`src/rtl/instr_queue.sv`:
```
// Circular FIFO of {pc, ir} pairs between fetch and decode/dispatch.
// Head entry is presented combinationally; status flags come from the registered count only.
module instr_queue #(
   parameter  int DEPTH = 8,
   localparam int PTR_W = $clog2(DEPTH)
) (
   input  logic             clk,
   input  logic             rst,
   input  logic             flush,
   input  logic             enq,
   input  logic [15:0]      ir_in,
   input  logic [15:0]      pc_in,
   input  logic             deq,
   output logic [15:0]      ir_out,
   output logic [15:0]      pc_out,
   output logic             valid_out,
   output logic             empty,
   output logic             full,
   output logic             stall_fetch,
   output logic [PTR_W:0]   count
);

   logic [31:0]      mem [DEPTH];
   logic [PTR_W-1:0] head;
   logic [PTR_W-1:0] tail;
   logic             do_enq;
   logic             do_deq;

   always_comb begin
      empty       = (count == '0);
      full        = (count == (PTR_W+1)'(DEPTH));
      valid_out   = ~empty;
      stall_fetch = full;
      do_deq      = deq & ~empty;
      // A full queue still accepts a write when the head leaves in the same cycle.
      do_enq      = enq & (~full | do_deq);
      {pc_out, ir_out} = mem[head];
   end

   always_ff @(posedge clk) begin
      if (rst || flush) begin
         head  <= '0;
         tail  <= '0;
         count <= '0;
      end else begin
         if (do_enq)
            tail <= tail + PTR_W'(1);
         if (do_deq)
            head <= head + PTR_W'(1);
         count <= count + (PTR_W+1)'(do_enq) - (PTR_W+1)'(do_deq);
      end
   end

   // Storage is not reset; contents are only observable through the head when count > 0.
   always_ff @(posedge clk) begin
      if (!rst && !flush && do_enq)
         mem[tail] <= {pc_in, ir_in};
   end

endmodule

```
`config.mk`:
```
export PLATFORM = ihp-sg13g2
export DESIGN_NAME = instr_queue
export DESIGN_NICKNAME = d
export VERILOG_FILES = /design/src/rtl/instr_queue.sv
export SDC_FILE = /design/constraint.sdc
export NUM_CORES = 1
export LEC_CHECK = 0
export ABC_CLOCK_PERIOD_IN_PS = 2300
export BUFFER_PORTS_ARGS = -buffer_cell sg13g2_buf_2
export CAP_MARGIN = 10
export CORE_MARGIN = 20
export CORE_UTILIZATION = 62
export CTS_BUF_LIST = sg13g2_buf_4
export DETAILED_ROUTE_END_ITERATION = 12
export PLACE_DENSITY = 0.8
export SYNTH_ARGS = -nofsm -noshare
export SYNTH_HDL_FRONTEND = slang
export SYNTH_SLANG_ARGS = --single-unit
```
`constraint.sdc`:
```
create_clock -name clk -period 2.3 [get_ports clk]
set_clock_uncertainty 0.15 [all_clocks]
set_input_delay 0.46 -clock clk [delete_from_list [all_inputs] [get_ports clk]]
set_output_delay 0.46 -clock clk [all_outputs]
set_load 0.03 [all_outputs]
```
==> results of run 1 <==
## metrics by stage
stage	setup slack [ns]	power, W	hold WS [ns]	cell area [µm²]	utilization, %
4_1_cts	0.0599	0.00969	0.141	25800	71.1
3_3_place_gp	0.360	0.00769	0.158	24800	68.5
2_1_floorplan	0.681	0.00748	0.149	24900	-
3_5_place_dp	0.359	0.00771	0.159	24800	68.5
5_1_grt	0.0266	0.00995	0.120	25800	71.2
6_report	0.136	0.00966	0.155	25800	71.2
## cells in the mapped netlist
library cell / n / area (µm²)
a21o_1: 2 / 25.4
a21oi_1: 5 / 45.4
a21oi_2: 2 / 29.0
a22oi_1: 1 / 10.8
and2_1: 2 / 18.1
and3_1: 2 / 25.4
buf_1: 46 / 334
buf_16: 9 / 408
buf_2: 7 / 63.5
buf_4: 3 / 43.5
buf_8: 24 / 566
dfrbpq_1: 269 / 13200
inv_1: 7 / 38.1
mux2_1: 287 / 5210
mux2_2: 2 / 39.9
mux4_1: 64 / 2440
nand2_1: 5 / 36.3
nand2_2: 3 / 32.7
nand2b_1: 2 / 18.1
nand3_1: 2 / 18.1
nand3b_1: 2 / 25.4
nand4_1: 4 / 43.5
nor2_1: 10 / 72.6
nor2b_1: 3 / 27.2
nor2b_2: 1 / 12.7
nor3_1: 4 / 36.3
nor3_2: 2 / 32.7
nor4_1: 1 / 10.9
nor4_2: 1 / 21.8
o21ai_1: 3 / 27.2
or2_1: 1 / 9.07
or3_2: 1 / 14.5
tiehi: 1 / 7.26
xnor2_1: 1 / 14.5
xor2_1: 3 / 43.5
## cell type report
cell class / count / area, µm²
Sequential cell: 269 / 13200
Fill cell: 1518 / 10500
Multi-Input combinational cell: 416 / 8340
Tie cell: 269 / 1950
Timing Repair Buffer: 151 / 1350
Clock buffer: 57 / 827
Clock inverter: 23 / 136
Inverter: 7 / 38.1
## layer usage
metal	track usage (%)	part of all wire, %	wire length, µm
Metal5	0	0.020	7
Metal4	0	0.38	132
Metal3	14.0	45	15700
Metal2	20.9	54	18900
## layout by cell type, fill, tap and decap left out, drive strengths merged, types with 2 or more instances in the layout
master and instances:
nand3b 2, o21ai 3, nand2b 2, dfrbpq 269, a21o 2, xor2 3
mux2 289, mux4 64, and2 2, nor2b 4, nand2 8, nor2 10
nand4 4, and3 2, nor4 2, nor3 6, inv 30, tiehi 269
buf 208, nand3 2, a21oi 7
## registers in the layout (all words and copies together), names as in the netlist, named ones only
| register | cells |
|---|---|
| head | 3 |
| mem | 256 |
| count | 4 |
| tail | 3 |
## path summary, 6_finish.rpt
path / startpoint / endpoint / slack, ns / cells past startpoint
worst min-delay path: flush / tail[2] / 0.15 / 4
worst max register to register: count[1] / mem[7][10] / 0.58 / 6
worst max-delay path: flip-flop / ir_out[12] / 0.14 / 5
worst min register to register: mem[2][27] / mem[2][27] / 0.17 / 1
## power groups by stage
| stage | Combinational, W | Clock, W | Sequential, W |
|---|---|---|---|
| after floorplan | 0.000631 | 0 | 0.00685 |
| after global placement | 0.000803 | 0 | 0.00689 |
| after detailed placement | 0.000815 | 0 | 0.00690 |
| after CTS | 0.000821 | 0.00206 | 0.00681 |
| after global routing | 0.000888 | 0.00224 | 0.00683 |
| final | 0.000813 | 0.00203 | 0.00681 |
## worst reg2reg max path, stage delays in order (launching register included)
cell	delay, ns
dfrbpq_1	0.28
nor3_2	0.12
a21oi_2	0.15
nand4_1	0.33
buf_2	0.23
buf_2	0.18
mux2_1	0.16
## logic make-up (layout without fill, tap and decap cells)
group / count (synthesis) / in the layout
AO/OA/AOI/OAI: 13 / 13
XOR/XNOR: 4 / 4
buffers and inverters: 96 / 238
flip-flops: 269 / 269
multiplexers: 353 / 353
other: 1 / 269
AND/OR/NAND/NOR: 46 / 46
## what timing repair did
| action | CTS | global route |
|---|---|---|
| endpoints found under the setup margin | 2 | 3 |
| hold buffers | 0 | 0 |
| resized for setup | 1 | 2 |
==> results.py, run 1 <==
metrics = {
    "detailed_routing": {
        "drc": 0,
        "vias": 6685,
        "drtPass1Iterations": 4,
        "drt_iter0_markers": 203,
        "routedWlPerCell_um": 29.1,
        "drt-vias-per-instance": 5.61,
        "ant_nets": 0,
        "routed_wl_um": 34700,
    },
    "place": {
        "placedCellCount": 1112,
        "dpl.hpwl_um": 25600,
        "port-buffer-count": 76,
        "routabilityCongestion": 0.494,
    },
    "setup_path": {
        "required_ns": 1.69,
        "cp_slowest_cell": "mux4_1",
        "path_buf_inv": 3,
        "crit_fanout": 8,
        "endpoint_kind": "output pin",
        "path_class": "flip-flop to output pin",
        "cpMostUsedCell": "buf_2",
        "path_delay_family": "buffers and inverters",
        "path_cells": "buf_8, buf_2, mux4_1, mux2_1, buf_2",
        "startpoint_type": "flip-flop",
        "max_stage_delay_ns": 0.28,
        "arrival_ns": 1.55,
    },
    "clock_network": {
        "clockRootBuffer": "buf_4",
        "insertion_delay_ns": 0.39,
        "cts_setup_buffers": 0,
        "cts_buffer_depth": 3,
        "clock-sinks": 269,
        "tritoncts": "built",
        "htree_levels": 3,
        "clk_pin_slew_ns": 0.04,
        "cts_buffers": 53,
    },
    "sta": {
        "drv_fanout": 0,
        "period_needed_ns": 2.16,
        "hold_viol": 0,
        "fin_tns_setup_ns": 0,
        "fmax_mhz": 462,
        "worstMarginPinSlew_ns": 0.350,
        "timing.final.crit_share_pct": 94.1,
        "rsz0062_at_grt": "false",
        "slew_headroom_pct": 86.1,
        "finalSetupViolCount": 0,
        "drv_slew": 0,
    },
    "floorplanning": {
        "start_util_pct": 63.3,
        "tap-cell-count": 0,
        "core.rowCount": 50,
        "die_h_um": 233,
        "ioPinCount": 77,
        "dieWidth_um": 233,
        "core_area_um2": 36300,
        "dieArea_um2": 54100,
    },
    "power_and_ir_drop": {
        "swShare_pct": 16.4,
        "p_per_area_nw_per_um2": 374,
        "p_int_w": 0.00808,
        "peakVddDrop_v": 0.00580,
        "pwr-share-seq_pct": 70.5,
        "comb_power_share_pct": 8.4,
        "power_switching_w": 0.00158,
        "clockPowerShare_pct": 21.1,
        "p_leak_nw": 811,
    },
    "final_layout": {
        "diodes": 0,
        "final_nets": 1204,
        "drive_gt1_share_pct": 14.6,
        "fin_cells": 1192,
        "syn2layout_area_growth_pct": 12.4,
    },
    "logic_synthesis": {
        "synth_comb_area_leader": "multiplexers",
        "synth-xor-area-share_pct": 0.253,
        "syn_inst": 782,
        "syn_area_um2": 23000,
        "yosys_warnings": 1,
        "synth_compound_area_share_pct": 0.600,
        "postSynthAreaPerCell_um2": 29.4,
        "ys_ff_latch": 269,
        "muxShareOfSynthArea_pct": 33.5,
        "synth_cell_types": 35,
        "yosysSeqAreaShare_pct": 57.4,
        "post_synth_and_or_nand_nor_area_fraction_pct": 1.98,
    },
    "global_routing": {
        "track_usage_pct": 8.53,
        "grt_pass1_vias": 7598,
        "overflow": 0,
        "antenna_found_initial": 0,
        "grt_max_degree": 9,
        "grt_pass1_wl_um": 53900,
    },
    "run": {
        "max_cap_viol_count": 0,
    },
    "hold_path": {
        "min_path_type": "input pin to flip-flop",
    },
    "outcome": {
        "status": "completed",
    },
}
Note: power is estimated with default switching activity, not from simulation.
==> inputs of run 2 (changes only) <==
--- a/config.mk
+++ b/config.mk
@@ -5,6 +5,7 @@
 export SDC_FILE = /design/constraint.sdc
 export NUM_CORES = 1
 export LEC_CHECK = 0
+export ABC_AREA = 1
 export ABC_CLOCK_PERIOD_IN_PS = 2300
 export BUFFER_PORTS_ARGS = -buffer_cell sg13g2_buf_2
 export CAP_MARGIN = 10
==> results.py, run 2 <==
metrics = {
    "logic_synthesis": {
        "synth_area_leader_cell": "dfrbpq_1",
        "synth_top_area_share_pct": 56.4,
        "postSynthAreaPerCell_um2": 16.5,
        "yosysSeqAreaShare_pct": 56.4,
        "synth_top_cells_by_count": "451 x o21ai_1, 269 x dfrbpq_1, 263 x nand2_1",
        "synth.top_cells.by_area": "dfrbpq_1 56%, o21ai_1 18%, nand2_1 8.2%",
        "ys_ff_latch": 269,
        "syn_inst": 1418,
        "yosys_warnings": 1,
        "ys.flop_type": "dfrbpq_1",
        "synth_cell_types": 28,
        "yosysMostFrequentCell": "o21ai_1",
        "syn_area_um2": 23400,
    },
    "setup_path": {
        "startpoint_type": "flip-flop",
        "rr_worst_depth": 10,
        "crit_fanout": 8,
        "endpoint_kind": "output pin",
        "arrival_ns": 1.55,
        "required_ns": 1.69,
        "path_class": "flip-flop to output pin",
    },
    "global_routing": {
        "antenna_found_initial": 0,
        "grt_pass1_wl_um": 66600,
        "grt_pass1_vias": 10400,
        "track_usage_pct": 10.1,
        "overflow": 0,
        "grt_max_degree": 9,
    },
    "clock_network": {
        "insertion_delay_ns": 0.39,
        "postCtsHoldBufs": 0,
        "clock-sinks": 269,
        "cts_resized": 6,
        "cts_setup_buffers": 0,
        "clockRootBuffer": "buf_4",
        "tritoncts": "built",
        "htree_levels": 3,
        "cts_buffer_depth": 3,
        "cts_buffers": 55,
        "clk_pin_slew_ns": 0.05,
    },
    "sta": {
        "timing.final.crit_share_pct": 94.1,
        "period_needed_ns": 2.16,
        "worstMarginPinSlew_ns": 0.318,
        "slew_headroom_pct": 87.3,
        "rsz0062_at_grt": "false",
        "hold_viol": 0,
        "fmax_mhz": 462,
        "drv_slew": 0,
        "fin_tns_setup_ns": 0,
        "drv_fanout": 0,
        "finalSetupViolCount": 0,
    },
    "detailed_routing": {
        "drt_iter0_markers": 599,
        "routed_wl_um": 41900,
        "dr_wl_metal4_um": 1090,
        "drc": 0,
        "drt-metal2-wl_um": 22300,
        "routedWlPerCell_um": 21.9,
        "drtPass1Iterations": 5,
        "vias": 10500,
        "wl_metal3_um": 18500,
        "ant_nets": 0,
        "drt-vias-per-instance": 5.48,
    },
    "power_and_ir_drop": {
        "p_per_area_nw_per_um2": 368,
        "p_leak_nw": 723,
        "peakVddDrop_v": 0.00701,
    },
    "final_layout": {
        "num-fill-cells": 1742,
        "top_register": "mem",
        "diodes": 0,
        "final_common_cell": "o21ai_1",
        "final_cell_mix": "451 x o21ai_1, 269 x dfrbpq_1, 269 x tiehi",
        "reg_top3": "mem (256), count (4)",
        "finish.instance_area_um2": 27000,
        "syn2layout_area_growth_pct": 15.7,
        "final_nets": 1920,
        "drive_gt1_share_pct": 10.8,
        "largest_register_ff_count": 256,
    },
    "floorplanning": {
        "dieArea_um2": 54800,
        "tap-cell-count": 0,
        "core_area_um2": 36700,
        "start_util_pct": 63.7,
        "die_h_um": 234,
        "dieWidth_um": 234,
        "ioPinCount": 77,
        "core.rowCount": 50,
    },
    "run": {
        "max_cap_viol_count": 0,
    },
    "place": {
        "routabilityCongestion": 0.518,
        "dpl.hpwl_um": 32200,
        "port-buffer-count": 76,
        "dpl_cell_area_um2": 26000,
    },
    "hold_path": {
        "min_path_cells": 3,
        "min_path_type": "input pin to flip-flop",
    },
    "outcome": {
        "status": "completed",
    },
}
-- run 2: cell type report --
cell class / count / area (µm²) / share of cell area [%]
timing repair buffer: 246 / 2100 / 7.78
sequential: 269 / 13200 / 48.7
clock buffer: 57 / 827 / 3.06
inverter: 115 / 639 / 2.36
tie: 269 / 1950 / 7.22
clock inverter: 29 / 171 / 0.631
multi-input combinational: 927 / 8160 / 30.2
-- run 2: metrics by stage --
stage / hold WS [ns] / util, % / power, W / instances / setup WS, ns
floorplan: 0.106 / - / 0.00763 / 1686 / 0.591
global placement: 0.127 / 70.9 / 0.00790 / 1826 / 0.388
detailed placement: 0.131 / 70.9 / 0.00795 / 1826 / 0.306
CTS: 0.0689 / 73.7 / 0.00994 / 1912 / 0.00360
global route: 0.0435 / 73.8 / 0.0103 / 1912 / 0.00103
finish: 0.0901 / 73.8 / 0.00994 / 1912 / 0.135
-- run 2: final timing paths --
| kind | slack, ns | startpoint | to |
|---|---|---|---|
| worst max-delay path | 0.14 | flip-flop | ir_out[7] |
| worst min-delay path | 0.09 | pc_in[8] | mem[3][24] |
| worst max register to register | 0.53 | count[2] | mem[5][30] |
| worst min register to register | 0.14 | mem[4][23] | mem[4][23] |
-- run 2: cells by family after synthesis --
| group | share of synthesized area [%] |
|---|---|
| compound gates | 20.2 |
| simple gates | 12.1 |
| flops | 56.4 |
| buf+inv | 8.61 |
| mux | 2.49 |
| xor+xnor | 0.186 |
| other cells | 0.0311 |
-- run 2: worst max-delay path, cell delays in order, from the launching register on --
cell and delay [ns]:
dfrbpq_1 0.22, buf_2 0.17, buf_2 0.15, buf_1 0.18, nor2_1 0.07, o21ai_1 0.11
mux2_1 0.13, buf_2 0.13
-- run 2: metal layers --
layer / up-vias / track usage (%) / part of all wire [%]
Metal5: - / 0 / 0
Metal4: 0 / 0 / 2.6
Metal3: 213 / 16.2 / 44
Metal2: 4651 / 25.0 / 53
Metal1: 5612 / - / -
-- run 2: where the power goes --
part           internal [W]  switching [W]
clock              0.000954        0.00111
combinational      0.000363       0.000602
sequential          0.00678       0.000131
total               0.00810        0.00184
